===== src/rtl/display_pkg.sv =====
// Shared constants for the display scan path: digit codes, scan state encoding
// and the anode idle level.
package display_pkg;

  localparam logic [1:0] CODE_ERR   = 2'b00;
  localparam logic [1:0] CODE_ONE   = 2'b01;
  localparam logic [1:0] CODE_TWO   = 2'b10;
  localparam logic [1:0] CODE_THREE = 2'b11;

  localparam logic [1:0] IDLE  = 2'd0;
  localparam logic [1:0] BLANK = 2'd1;
  localparam logic [1:0] SHOW  = 2'd2;

  localparam logic ANODE_OFF = 1'b1;

  typedef enum logic [1:0] {
    ST_IDLE  = IDLE,
    ST_BLANK = BLANK,
    ST_SHOW  = SHOW
  } scan_state_t;

  function automatic int max2(input int a, input int b);
    return (a > b) ? a : b;
  endfunction

endpackage


===== src/rtl/display_scan_controller_scan_timer.sv =====
// Terminal-count phase timer: counts 0..i_last while enabled, flags the last
// cycle and wraps to 0 so the next phase starts without a gap.
module scan_timer #(
  parameter int CNT_W = 2
) (
  input  logic             i_clk,
  input  logic             i_rst,
  input  logic             i_clear,
  input  logic             i_enable,
  input  logic [CNT_W-1:0] i_last,
  output logic             o_done
);

  logic [CNT_W-1:0] r_count;

  assign o_done = i_enable && (r_count == i_last);

  // NOTE: state registers use <= so every flop samples pre-edge values,
  // independent of the order the simulator evaluates processes in.
  always_ff @(posedge i_clk) begin
    if (i_rst || i_clear) begin
      r_count <= '0;
    end else if (i_enable) begin
      r_count <= o_done ? '0 : r_count + 1'b1;
    end
  end

endmodule


===== src/rtl/display_scan_controller.sv =====
// Multiplexed 7-segment scan controller with blanking dead-time between digits.
// Optional per-digit blinking is enabled by defining DISPLAY_SCAN_BLINK_EN.
module display_scan_controller
  import display_pkg::*;
#(
  parameter int NUM_DIGITS   = 4,
  parameter int SHOW_CYCLES  = 50000,
  parameter int BLANK_CYCLES = 16
`ifdef DISPLAY_SCAN_BLINK_EN
  ,
  parameter int BLINK_FRAMES = 32
`endif
) (
  input  logic                    CLK,
  input  logic                    RST,
  input  logic                    EN,
  input  logic [2*NUM_DIGITS-1:0] DIGITS,
`ifdef DISPLAY_SCAN_BLINK_EN
  input  logic [NUM_DIGITS-1:0]   BLINK_MASK,
`endif
  output logic [1:0]              BCD_SEL,
  output logic [NUM_DIGITS-1:0]   ANODES,
  output logic [((NUM_DIGITS > 2) ? $clog2(NUM_DIGITS) : 1)-1:0] DIGIT_IDX,
  output logic                    FRAME_DONE
);

  localparam int IDX_W = (NUM_DIGITS > 2) ? $clog2(NUM_DIGITS) : 1;
  localparam int CNT_W = $clog2(max2(SHOW_CYCLES, BLANK_CYCLES));
  localparam logic [CNT_W-1:0] SHOW_LAST  = CNT_W'(SHOW_CYCLES - 1);
  localparam logic [CNT_W-1:0] BLANK_LAST = CNT_W'(BLANK_CYCLES - 1);
  localparam logic [IDX_W-1:0] IDX_LAST   = IDX_W'(NUM_DIGITS - 1);
  localparam logic [NUM_DIGITS-1:0] ALL_OFF = {NUM_DIGITS{ANODE_OFF}};

  scan_state_t           r_state, w_state_nxt;
  logic [IDX_W-1:0]      r_idx, w_idx_nxt;
  logic [1:0]            r_bcd, w_bcd_nxt;
  logic [NUM_DIGITS-1:0] r_anodes, w_anodes_nxt, w_lit;
  logic                  r_frame_done, w_frame_done_nxt;
  logic [CNT_W-1:0]      w_last;
  logic                  w_done;

`ifdef DISPLAY_SCAN_BLINK_EN
  localparam int FR_W = (BLINK_FRAMES > 2) ? $clog2(BLINK_FRAMES) : 1;
  logic [FR_W-1:0] r_frame_cnt;
  logic            r_blink_phase;
`endif

  assign w_last = (r_state == ST_SHOW) ? SHOW_LAST : BLANK_LAST;

  scan_timer #(.CNT_W(CNT_W)) u_timer (
    .i_clk    (CLK),
    .i_rst    (RST),
    .i_clear  (!EN || (r_state == ST_IDLE)),
    .i_enable (EN && (r_state != ST_IDLE)),
    .i_last   (w_last),
    .o_done   (w_done)
  );

  // NOTE: every signal gets a default before the case so no path leaves one
  // unassigned, which would otherwise infer a latch.
  always_comb begin
    w_state_nxt      = r_state;
    w_idx_nxt        = r_idx;
    w_bcd_nxt        = r_bcd;
    w_anodes_nxt     = r_anodes;
    w_frame_done_nxt = 1'b0;

    w_lit        = ALL_OFF;
    w_lit[r_idx] = ~ANODE_OFF;
`ifdef DISPLAY_SCAN_BLINK_EN
    if (r_blink_phase && BLINK_MASK[r_idx]) w_lit[r_idx] = ANODE_OFF;
`endif

    if (!EN) begin
      w_state_nxt  = ST_IDLE;
      w_idx_nxt    = '0;
      w_anodes_nxt = ALL_OFF;
    end else begin
      case (r_state)
        ST_IDLE: begin
          w_state_nxt  = ST_BLANK;
          w_idx_nxt    = '0;
          w_anodes_nxt = ALL_OFF;
        end
        ST_BLANK: if (w_done) begin
          w_state_nxt  = ST_SHOW;
          w_bcd_nxt    = DIGITS[{r_idx, 1'b0} +: 2];
          w_anodes_nxt = w_lit;
        end
        ST_SHOW: if (w_done) begin
          w_state_nxt  = ST_BLANK;
          w_anodes_nxt = ALL_OFF;
          if (r_idx == IDX_LAST) begin
            w_idx_nxt        = '0;
            w_frame_done_nxt = 1'b1;
          end else begin
            w_idx_nxt = r_idx + 1'b1;
          end
        end
        default: begin
          w_state_nxt  = ST_IDLE;
          w_idx_nxt    = '0;
          w_anodes_nxt = ALL_OFF;
        end
      endcase
    end
  end

  always_ff @(posedge CLK) begin
    if (RST) begin
      r_state      <= ST_IDLE;
      r_idx        <= '0;
      r_bcd        <= CODE_ERR;
      r_anodes     <= ALL_OFF;
      r_frame_done <= 1'b0;
    end else begin
      r_state      <= w_state_nxt;
      r_idx        <= w_idx_nxt;
      r_bcd        <= w_bcd_nxt;
      r_anodes     <= w_anodes_nxt;
      r_frame_done <= w_frame_done_nxt;
    end
  end

`ifdef DISPLAY_SCAN_BLINK_EN
  // Phase flips on the same edge as the wrap, so it applies from digit 0 on.
  always_ff @(posedge CLK) begin
    if (RST || !EN) begin
      r_frame_cnt   <= '0;
      r_blink_phase <= 1'b0;
    end else if (w_frame_done_nxt) begin
      if (r_frame_cnt == FR_W'(BLINK_FRAMES - 1)) begin
        r_frame_cnt   <= '0;
        r_blink_phase <= ~r_blink_phase;
      end else begin
        r_frame_cnt <= r_frame_cnt + 1'b1;
      end
    end
  end
`endif

  assign BCD_SEL    = r_bcd;
  assign ANODES     = r_anodes;
  assign DIGIT_IDX  = r_idx;
  assign FRAME_DONE = r_frame_done;

endmodule


===== config.mk =====
export PLATFORM = ihp-sg13g2
export DESIGN_NAME = display_scan_controller
export DESIGN_NICKNAME = d
export VERILOG_FILES = /design/src/rtl/display_pkg.sv /design/src/rtl/display_scan_controller_scan_timer.sv /design/src/rtl/display_scan_controller.sv
export SDC_FILE = /design/constraint.sdc
export NUM_CORES = 1
export LEC_CHECK = 0
export BUFFER_PORTS_ARGS = -buffer_cell sg13g2_buf_2
export CAP_MARGIN = 20
export CORE_AREA = 35 35 111 114
export CTS_CLUSTER_SIZE = 8
export DETAILED_ROUTE_END_ITERATION = 10
export DIE_AREA = 0 0 146 149
export PLACE_DENSITY_LB_ADDON = 0.25
export SLEW_MARGIN = 30
export SYNTH_ARGS = -nofsm -noshare
export SYNTH_HDL_FRONTEND = slang
export SYNTH_SLANG_ARGS = --single-unit

===== constraint.sdc =====
create_clock -name CLK -period 1.3 [get_ports CLK]
set_clock_uncertainty 0.15 [all_clocks]
set_input_delay 0.13 -clock CLK [delete_from_list [all_inputs] [get_ports CLK]]
set_output_delay 0.13 -clock CLK [all_outputs]
set_load 0.01 [all_outputs]

; Word-level counts from Yosys, hierarchy flattened
; Cells that the tools add are included.
[word_totals]
register_bits = 27
inputBits = 11
out_inout_bits = 9
word_cells = 49
[op_classes]
n_reduce_logical = 13
muxes = 14
bitwise = 5
n_lt_le_gt_ge = 2
shifts = 1
addsub = 2
eq_ne = 6
[ops]
columns = op, n
row1 = $mux 16, 2
row2 = $add 16x1->16 const B, 1
row3 = $eq 16x16->1, 1
row4 = $mux 2, 4
row5 = $mux 4, 2
row6 = $pmux 4 s2, 1
row7 = $shiftx 8x4->2, 1
row8 = $pmux 2 s3, 1
row9 = $eq 2x2->1 const B, 2
row10 = $ne 2x1->1 const B, 2
row11 = $not 1->1, 4
row12 = $not 4->4, 1
row13 = $pmux 2 s2, 1
row14 = $reduce_and 2->1, 2
row15 = $reduce_or 4->1, 1
row16 = $logic_and 1x1->1, 3
row17 = $lt 2x3->1 const B, 1
row18 = $reduce_and 3->1, 1
row19 = $add 2x1->2 const B, 1
row20 = $demux 1 s2, 1
row21 = $eq 2x1->1 const B, 1
row22 = $ge 2x1->1 const B, 1
row23 = $logic_not 2->1, 1
row24 = $logic_or 1x1->1, 2
row25 = other kinds (4), 5

; Longest topological paths before layout
; Gate-level depths: netlist of the first run.
[depth]
word_depth = 7
ltp_mapped = 7
depth_no_buf = 5

; Cells and area by module
; A second synthesis of the first run with hierarchy kept.
[unflattened]
hier_cells = 174
hier_area_um2 = 2991.8
[by_module_without_submodules]
columns = mod, seq_area_each_um2, area_per_inst_um2, n_inst, cells_each
row1 = scan_timer, 783.8, 1908.7, 1, 115
row2 = display_scan_controller, 538.9, 1083.1, 1, 59

; Least setup slack after synthesis of the first run
; No wires, ideal clock.
[synth_path]
kind = register to register
from = register u_timer.r_count[1]
to = register r_anodes[0], in the netlist ANODES[0]
path_buffers = 2
period_less_slack_ns = 1.294
setup_ns = 0.132
path_stages_with_launch = 8
required_ns = 1.018
arrival_time_ns = 1.013
setup_slack_ns = 0.006
path_cell_list = dfrbpq_1 nand4_1 buf_4 or4_1 a21o_1 buf_4 nor4_1 o21ai_1
[synth_via]
elab_chain_len = 4
word_cells_on_any_way = 5
classes_between = 3 x eq/ne / 2 x reduce/logical
[synth_lines]
columns = item, line_no
row1 = from (decl), display_scan_controller_scan_timer.sv:14  ; logic [CNT_W-1:0] r_count;
row2 = from (signal assigned), display_scan_controller_scan_timer.sv:24  ; r_count <= o_done ? '0 : r_count + 1'b1;
row3 = $eq 16x16->1 *, display_scan_controller_scan_timer.sv:16  ; assign o_done = i_enable && (r_count == i_last);
row4 = $logic_and 1x1->1 *, display_scan_controller_scan_timer.sv:16
row5 = $ne 2x1->1 (no line), -
row6 = $reduce_and 2->1 (no line) *, -
row7 = to (signal assigned), display_scan_controller.sv:120  ; r_anodes <= w_anodes_nxt;
row8 = to (decl), display_scan_controller.sv:37  ; logic [NUM_DIGITS-1:0] r_anodes, w_anodes_nxt, w_lit;
; Mark *: on every way between the ends. The rest lies on a longest branch, timed or not.
; A chain may end at the register's enable or synchronous reset.

; Worst setup path after layout of the first run
[layout_path]
from = register u_timer.r_count[11]
to = register r_bcd[1], in the netlist BCD_SEL[1]
[layout_via]
elab_chain_len = 3
[layout_lines]
columns = item, line_no
row1 = $eq 16x16->1, display_scan_controller_scan_timer.sv:16
row2 = $logic_and 1x1->1, display_scan_controller_scan_timer.sv:16
row3 = $reduce_and 3->1 (no line), -
row4 = to (signal assigned), display_scan_controller.sv:119  ; r_bcd <= w_bcd_nxt;
row5 = to (decl), display_scan_controller.sv:36  ; logic [1:0] r_bcd, w_bcd_nxt;
; Every way passes these cells.

==> flow_metrics.py, run 1 <==
metrics = {
    "clock_tree": {
        "cts_tree": "done",
        "clk_pin_slew_worst_paths_ns": 0.05,
        "cts_max_level": 2,
        "clock_path_buffers": 2,
        "clock_latency_ns": 0.19,
        "cts_sinks": 27,
        "clk_root_buffer_cell": "buf_4",
        "numCtsBuffers": 5,
    },
    "timing": {
        "worst_pin_slew_ns": 0.197,
        "fin_crit_sh_pct": 103,
        "fin_ws_ns": -0.0432,
        "rsz0062_at_grt": "yes",
        "drv_fanout": 0,
        "finalHoldViolCount": 0,
        "max_freq_mhz": 745,
        "maxSlewViolCount": 0,
        "maxSlewHeadroom_pct": 92.1,
        "period_minus_slack_ns": 1.34,
        "fin_hold_ws_ns": 0.0913,
        "setup_violations": 8,
    },
    "placed_design": {
        "gp_congestion": 0.458,
        "place_inst": 222,
        "port_buffers": 19,
        "hpwlAfterDp_um": 4000,
        "pre_cts_ws_ns": -0.0506,
    },
    "status": {
        "violations": "setup timing",
        "status": "finished with violations",
    },
    "routing": {
        "viasPerCell": 5.46,
        "drtAntennaViolNets": 0,
        "wl_per_cell_um": 21.3,
        "vias": 1295,
        "routed_wl_um": 5040,
        "drc": 0,
        "first_iter_violations": 54,
        "first_pass_iters": 4,
    },
    "final_layout": {
        "area_growth_pct": 31.8,
        "post-route-util_pct": 59.3,
        "drive_above_1_share_pct": 19.0,
        "final_nets": 249,
        "antennaDiodeCount": 0,
        "final_cells": 237,
    },
    "hold_path": {
        "hold_depth": 4,
        "hold_class": "primary input to register",
        "min_to": "u_timer.r_count[4]",
        "min_from": "EN",
    },
    "grt": {
        "grt_pass1_vias": 1276,
        "grt_use_total_pct": 3.14,
        "antenna_found_initial": 0,
        "grt_pass1_wl_um": 7780,
        "grt_max_degree": 9,
        "grt.overflow.total": 0,
    },
    "die": {
        "core_mm2": 0.00573,
        "dieWidth_um": 146,
        "chipHeight_um": 149,
        "rows": 20,
        "taps": 0,
        "io-pin-count": 20,
        "start_util_pct": 45.0,
        "die-area_mm2": 0.0218,
    },
    "critical_path": {
        "rrSetupSlack_ns": -0.04,
        "critical_path_class": "register to register",
        "r2r-start": "u_timer.r_count[11]",
        "crit_chain": "or4_1, or4_1, a21o_2, buf_1, o21ai_1, a21oi_1",
        "slowest_delay_ns": 0.23,
        "critPathArrivalTime_ns": 1.27,
        "cp-end-kind": "register",
        "cp_max_fo": 7,
        "critPathMostFrequentCell": "or4_1",
        "startpoint": "u_timer.r_count[11]",
        "cp_slowest_cell": "or4_1",
        "worstPathRequired_ns": 1.23,
        "start_kind": "register",
        "r2r-end": "BCD_SEL[1]",
        "r2r_cells": 6,
    },
    "logic_synthesis": {
        "synth_top_area_cell": "dfrbpq_1",
        "ys_seq_area_share_pct": 51.2,
        "synth.most_common_cell": "dfrbpq_1",
        "synth_ff_type": "dfrbpq_1",
        "avgSynthCellArea_um2": 17.2,
        "synthCells": 150,
        "yosys_warnings": 1,
        "synth_commonest_cells": "dfrbpq_1 (27), nor2_1 (21), nand4_1 (11)",
        "synth_top_area_share_pct": 51.2,
        "synth.distinct_cells": 27,
        "synth.area.top_cells": "dfrbpq_1 (51%), nor2_1 (5.9%), xor2_1 (5.6%)",
        "syn_area_mm2": 0.00258,
        "ys_seq_elements": 27,
    },
    "flow_run": {
        "maxCapViolCount": 0,
    },
    "pwr": {
        "p_total_mw": 1.47,
        "ir_drop_v": 0.00329,
        "leakage_nw": 160,
        "power_density_mw_per_mm2": 432,
    },
}
==> cell families after synthesis <==
group	Yosys count	share of synthesized area, %
xor+xnor	15	8.43
buf+inv	11	3.23
flops	27	51.2
simple gates	78	27.8
other cells	1	0.281
compound gates	15	5.41
mux	3	3.65
==> worst max-delay path by stage <==
| stage | endpoint | slack, ns | cells after the start |
|---|---|---|---|
| final | BCD_SEL[1] | -0.04 | 6 |
| after global routing | BCD_SEL[1] | -0.08 | 6 |
| after CTS | r_state[0] | -0.008 | 6 |
| after detailed placement | r_state[0] | -0.05 | 6 |
| after global placement | r_state[0] | -0.03 | 6 |
| after floorplan | ANODES[0] | 0.006 | 7 |
==> sequential cells by signal (all words and copies together), names as in the netlist <==
register	count
DIGIT_IDX	2
BCD_SEL	2
ANODES	4
u_timer.r_count	16
r_state	2
FRAME_DONE	1
==> stage by stage <==
step / setup TNS, ns / instance area (µm²)
after floorplan: 0 / 2770
after global placement: -0.159 / 3130
after detailed placement: -0.399 / 3130
after CTS: -0.0166 / 3270
after global routing: -0.879 / 3400
final: -0.225 / 3400
==> per-layer routing <==
| metal | global-route usage, % | wire, µm |
|---|---|---|
| Metal2 | 8.74 | 3050 |
| Metal4 | 0 | 129 |
| Metal3 | 4.34 | 1860 |
| Metal5 | 0 | 0 |
==> power by group <==
part / total (mW) / switching (mW) / internal (mW)
clock: 0.316 / 0.171 / 0.145
combinational: 0.0477 / 0.0282 / 0.0195
sequential: 1.11 / 0.00125 / 1.10
==> layout by cell type, fill, tap and decap left out, drive strengths merged <==
master       netlist  layout
nor2b              2       2
nand3              9       9
nand2b             3       3
xnor2              5       5
tiehi              1      27
nor4               4       4
dlygate4sd3        0       2
or3                1       1
or2                2       2
nor2              21      21
buf                5      63
o21ai              8       8
a21oi              6       6
nor3               9       9
dfrbpq            27      27
mux4               2       2
nand4             11      11
or4                4       4
mux2               1       1
xor2              10      10
and3               1       1
inv                6       7
a21o               1       1
and2               1       1
nand2             10      10
==> critical path, delay by kind of cell (launching register included) <==
family	cells	cell delay [ns]
and+or+nand+nor	2	0.44
DFF	1	0.19
AOI/OAI and AO/OA	3	0.36
buffers and inverters	1	0.09
==> final cells by class <==
class	instances	area, µm²
clock inverters	1	5.44
repair buffers	60	526
multi-input cells	111	1240
inverters	6	32.7
flip-flops and latches	27	1330
tie cells	27	196
clock buffers	5	72.6
fillers	309	2330
==> timing repair <==
| item | 4_1_cts | 5_1_grt |
|---|---|---|
| pin swaps | 3 | 16 |
| endpoints found under the hold margin | 3 | 0 |
| setup endpoints to repair | 12 | 20 |
| setup buffers | 2 | 5 |
| gates resized for setup | 4 | 15 |
| hold buffers | 2 | 0 |
Note: power is estimated with default switching activity, not from simulation.
==> run 2, diff against run 1 <==
Settings changed: BUFFER_PORTS_ARGS -buffer_cell sg13g2_buf_2 to -buffer_cell sg13g2_buf_1, CORE_AREA 35 35 111 114 to 30 30 111 114, DIE_AREA 0 0 146 149 to 0 0 141 144, SYNTH_HIERARCHICAL set to 1.
==> flow_metrics.py, run 2 <==
metrics = {
    "status": {
        "status": "finished with violations",
        "violations": "setup timing",
    },
    "timing": {
        "fin_crit_sh_pct": 120,
        "max_freq_mhz": 640,
        "worst_pin_slew_ns": 0.195,
        "period_minus_slack_ns": 1.56,
        "maxSlewViolCount": 0,
        "rsz0062_at_grt": "yes",
        "fin_hold_ws_ns": 0.100,
        "finalHoldViolCount": 0,
        "setup_tns_ns": -4.05,
        "setup_violations": 27,
        "fin_ws_ns": -0.263,
        "maxSlewHeadroom_pct": 92.2,
        "drv_fanout": 0,
    },
    "critical_path": {
        "critPathBufInv": 1,
        "cp_max_fo": 5,
        "critical_path_class": "register to register",
        "start_kind": "register",
        "cp_slowest_cell": "dfrbpq_2",
        "slowest_delay_ns": 0.19,
        "crit_chain": "nand2b_2, inv_4, xnor2_1, nand4_1, nor4_2, and2_2, nand3b_1, or2_1, a21oi_2",
        "worstPathRequired_ns": 1.22,
        "crit_family": "simple AND/OR/NAND/NOR gates",
        "cp-end-kind": "register",
        "critPathArrivalTime_ns": 1.48,
    },
    "logic_synthesis": {
        "ys_seq_elements": 27,
        "synth_ff_type": "dfrbpq_1",
        "synth_top_area_share_pct": 44.2,
        "yosys_warnings": 4,
        "synth_commonest_cells": "dfrbpq_1 (27), nand2_1 (19), a221oi_1 (16), xnor2_1 (16), nand2b_1 (11)",
        "synth.area.top_cells": "dfrbpq_1 (44%), a221oi_1 (7.8%), xnor2_1 (7.8%)",
        "synth.most_common_cell": "dfrbpq_1",
        "synth_top_area_cell": "dfrbpq_1",
        "synthCells": 174,
        "avgSynthCellArea_um2": 17.2,
        "syn_area_mm2": 0.00299,
        "ys_seq_area_share_pct": 44.2,
        "synth.distinct_cells": 33,
    },
    "clock_tree": {
        "cts_max_level": 2,
        "clk_pin_slew_worst_paths_ns": 0.05,
        "clock_latency_ns": 0.20,
        "cts_tree": "done",
        "numCtsBuffers": 5,
        "cts_sinks": 27,
        "clock_path_buffers": 2,
        "clk_root_buffer_cell": "buf_4",
    },
    "final_layout": {
        "area_growth_pct": 30.0,
        "fillers": 387,
        "top_register": "u_timer/r_count",
        "final_nets": 293,
        "most-common-layout-cells": "buf_1 (66), tiehi (31), dfrbpq_1 (25)",
        "largest_register_ffs": 16,
        "antennaDiodeCount": 0,
        "drive_above_1_share_pct": 11.3,
        "final_common_cell": "buf_1",
        "final_cells": 283,
    },
    "routing": {
        "routed_wl_um": 5550,
        "viasPerCell": 5.15,
        "wl_per_cell_um": 19.6,
        "first_pass_iters": 4,
        "drc": 0,
        "wl_metal4_um": 102,
        "vias": 1458,
        "metal2_length_um": 3400,
        "dr_wl_metal3_um": 2050,
        "first_iter_violations": 61,
        "drtAntennaViolNets": 0,
    },
    "placed_design": {
        "place_inst": 268,
        "hpwlAfterDp_um": 4230,
        "port_buffers": 19,
        "pre_cts_ws_ns": -0.256,
        "gp_congestion": 0.462,
    },
    "pwr": {
        "p_total_mw": 1.52,
        "ir_drop_v": 0.00332,
        "power_density_mw_per_mm2": 391,
        "leakage_nw": 189,
    },
    "grt": {
        "antenna_found_initial": 0,
        "grt_pass1_vias": 1439,
        "grt_pass1_wl_um": 9160,
        "grt.overflow.total": 0,
        "grt_max_degree": 9,
        "grt_use_total_pct": 3.91,
    },
    "hold_path": {
        "hold_class": "primary input to register",
    },
    "die": {
        "rows": 22,
        "chipHeight_um": 144,
        "core_mm2": 0.00671,
        "dieWidth_um": 141,
        "start_util_pct": 44.6,
        "taps": 0,
        "io-pin-count": 20,
        "die-area_mm2": 0.0203,
    },
    "flow_run": {
        "maxCapViolCount": 0,
    },
}
[run 2: changes by cell type after synthesis, sizes merged, moves of 9 or more]
cell / previous run / this run
xor2: 10 / 0
xnor2: 5 / 16
a221oi: 0 / 16
nor2: 21 / 5
nand2: 10 / 19
nand2b: 3 / 12
[run 2: what timing repair did]
action                     4_1_cts  5_1_grt
setup buffers                    3        5
hold buffers                     1        0
setup endpoints to repair       27       27
cloned                           0        0
pin swaps                        4       15
resized for setup               16        9
hold endpoints to repair         2        0
[run 2: worst paths after layout]
| check | from | end | slack [ns] | depth (start not counted) |
|---|---|---|---|---|
| max | r_state[0] | DIGIT_IDX[1] | -0.26 | 9 |
| min | RST | DIGIT_IDX[1] | 0.10 | 3 |
| max reg2reg | r_state[0] | DIGIT_IDX[1] | -0.26 | 9 |
| min reg2reg | ANODES[0] | ANODES[0] | 0.18 | 2 |
[run 2: report_power, final]
| part | internal, mW | switching (mW) |
|---|---|---|
| registers | 1.11 | 0.00111 |
| logic | 0.0283 | 0.0387 |
| clock network | 0.162 | 0.182 |
| total | 1.30 | 0.222 |
[run 2: worst min-delay path, cell delays in order]
cell	delay (ns)
buf_1	0.07
nand2b_1	0.16
a21oi_2	0.05
[run 2: per-stage QoR]
stage          utilization [%]  area (µm²)
3_5_place_dp              54.0        3620
2_1_floorplan                -        3260
5_1_grt                   58.0        3890
3_3_place_gp              54.0        3620
6_report                  58.0        3890
4_1_cts                   57.5        3860
[run 2: cell families (layout without fill, tap and decap cells)]
| logic type | after synthesis | in the layout | synth area share (%) |
|---|---|---|---|
| buffers and inverters | 14 | 88 | 5.34 |
| AOI/OAI and AO/OA | 33 | 33 | 13.1 |
| DFF | 27 | 27 | 44.2 |
| and+or+nand+nor | 76 | 76 | 24.4 |
| other | 3 | 38 | 0.728 |
| muxes | 5 | 5 | 4.43 |
| xor gates and xnor gates | 16 | 16 | 7.76 |
[run 2: area by class of cell]
type / count / area (µm²) / area share [%]
Multi-Input combinational cell: 130 / 1510 / 38.8
Sequential cell: 27 / 1330 / 34.1
Timing Repair Buffer: 75 / 651 / 16.7
Tie cell: 38 / 276 / 7.09
Clock buffer: 7 / 87.1 / 2.24
Inverter: 5 / 34.5 / 0.886
Clock inverter: 1 / 5.44 / 0.140
[run 2: routing by layer]
layer	up-vias	part of all wire (%)	track usage [%]
Metal4	0	1.8	0
Metal5	-	0	0
Metal3	22	37	5.54
Metal1	833	-	-
Metal2	603	61	10.6
==> run 3, diff against run 2 <==
Settings changed: BUFFER_PORTS_ARGS -buffer_cell sg13g2_buf_1 to not set, DONT_BUFFER_PORTS set to 1.
==> flow_metrics.py, run 3 (synthesis results as in run 2) <==
metrics = {
    "status": {
        "status": "finished with violations",
        "violations": "setup timing",
    },
    "die": {
        "io-pin-count": 20,
        "chipHeight_um": 144,
        "dieWidth_um": 141,
        "die-area_mm2": 0.0203,
        "start_util_pct": 44.6,
        "rows": 22,
        "core_mm2": 0.00671,
        "taps": 0,
    },
    "grt": {
        "grt.overflow.total": 0,
        "grt_max_degree": 9,
        "grt_pass1_vias": 1621,
        "grt_pass1_wl_um": 9470,
        "grt_use_total_pct": 4.01,
        "antenna_found_initial": 0,
    },
    "routing": {
        "dr_wl_metal3_um": 2170,
        "viasPerCell": 5.51,
        "wl_per_cell_um": 21.4,
        "routed_wl_um": 5940,
        "first_iter_violations": 84,
        "drtAntennaViolNets": 0,
        "vias": 1527,
        "first_pass_iters": 4,
        "drc": 0,
        "wl_metal4_um": 313,
        "metal2_length_um": 3460,
    },
    "timing": {
        "setup_tns_ns": -6.18,
        "fin_crit_sh_pct": 122,
        "rsz0062_at_grt": "yes",
        "fin_hold_ws_ns": 0.0690,
        "period_minus_slack_ns": 1.58,
        "maxSlewViolCount": 0,
        "fin_ws_ns": -0.284,
        "drv_fanout": 0,
        "max_freq_mhz": 631,
        "worst_pin_slew_ns": 0.202,
        "setup_violations": 27,
        "finalHoldViolCount": 0,
        "maxSlewHeadroom_pct": 91.9,
    },
    "hold_path": {
        "hold_class": "primary input to register",
        "hold_depth": 3,
    },
    "clock_tree": {
        "numCtsBuffers": 5,
        "clk_root_buffer_cell": "buf_4",
        "clock_path_buffers": 2,
        "cts_max_level": 2,
        "clock_latency_ns": 0.20,
        "clk_pin_slew_worst_paths_ns": 0.05,
        "cts_tree": "done",
        "cts_sinks": 27,
    },
    "critical_path": {
        "cp-end-kind": "register",
        "r2r_cells": 10,
        "slowest_delay_ns": 0.19,
        "worstPathRequired_ns": 1.23,
        "crit_chain": "nand2b_2, inv_4, xnor2_1, nand4_1, nor4_2, and2_2, buf_2, o21ai_1, nor2b_2, nand3_1",
        "start_kind": "register",
        "cp_slowest_cell": "dfrbpq_2",
        "cp_max_fo": 6,
        "critical_path_class": "register to register",
        "cp_num_cells": 10,
        "critPathBufInv": 2,
        "crit_family": "simple AND/OR/NAND/NOR gates",
        "critPathArrivalTime_ns": 1.52,
    },
    "placed_design": {
        "port_buffers": 0,
        "place_inst": 247,
        "hpwlAfterDp_um": 4390,
        "gp_congestion": 0.461,
    },
    "pwr": {
        "intPower_mw": 1.31,
        "swShare_pct": 14.6,
        "leakage_nw": 190,
        "clockPowerShare_pct": 22.5,
        "p_total_mw": 1.53,
        "p_sw_uw": 223,
        "power_density_mw_per_mm2": 389,
        "comb_power_share_pct": 4.9,
        "ir_drop_v": 0.00369,
        "sequentialPowerShare_pct": 72.6,
    },
    "final_layout": {
        "drive_above_1_share_pct": 14.4,
        "antennaDiodeCount": 0,
        "largest_register_ffs": 16,
        "final_nets": 287,
        "post-route-util_pct": 58.6,
        "area_growth_pct": 31.4,
        "most-common-layout-cells": "buf_1 (50), tiehi (31), dfrbpq_1 (26)",
        "top_register": "u_timer/r_count",
        "final_common_cell": "buf_1",
        "final_cells": 277,
    },
    "flow_run": {
        "maxCapViolCount": 0,
    },
}
run 3: cell count changes in the layout (fill, tap and decap cells not counted), moves of 2 or more:
cell           previous run  this run
buf_1                    66        50
buf_2                     6         8
buf_4                     5         7
buf_8                     3         8
dlygate4sd3_1             1         3
run 3: power by group through the flow:
stage	Clock (mW)	Sequential (mW)	Combinational (mW)
after detailed placement	0	1.13	0.0505
final	0.345	1.11	0.0750
after global placement	0	1.13	0.0495
after CTS	0.355	1.11	0.0658
after global routing	0.381	1.11	0.0831
after floorplan	0	1.13	0.0408
run 3: final cells by class:
cell class | count | area (µm²)
fill | 377 | 2770
multi-input combinational | 130 | 1520
sequential | 27 | 1320
timing repair buffer | 69 | 688
tie | 38 | 276
clock buffer | 7 | 87.1
inverter | 5 | 32.7
clock inverter | 1 | 5.44
run 3: through the flow:
stage	cell area, µm²	setup WS, ns
3_3_place_gp	3470	-0.210
3_5_place_dp	3470	-0.268
5_1_grt	3930	-0.384
6_report	3930	-0.284
4_1_cts	3850	-0.261
2_1_floorplan	3260	-0.484
run 3: path summary, 6_finish.rpt:
kind	from	to	slack, ns
worst min-delay path	EN	BCD_SEL[0]	0.07
worst min register to register	ANODES[1]	ANODES[1]	0.22
worst max-delay path	r_state[0]	ANODES[0]	-0.28
worst max register to register	r_state[0]	ANODES[0]	-0.28
run 3: worst reg2reg max path, delay by kind of cell, from the launching register on:
kind,cells,stage delay (ns)
AOI/OAI and AO/OA,1,0.11
xor gates and xnor gates,1,0.09
buffers and inverters,2,0.17
DFF,1,0.19
and+or+nand+nor,6,0.76
run 3: what timing repair did:
action                                  in CTS  in global routing
setup buffers                               16                 10
hold buffers                                 3                  0
endpoints found under the setup margin      25                 27
gates resized for setup                     21                 13
endpoints found under the hold margin       10                  0
pin swaps                                   15                 16
run 3: per-layer routing:
layer	global-route usage, %	part of all wire (%)
Metal4	0	5.3
Metal3	5.66	36
Metal5	0	0
Metal2	10.9	58
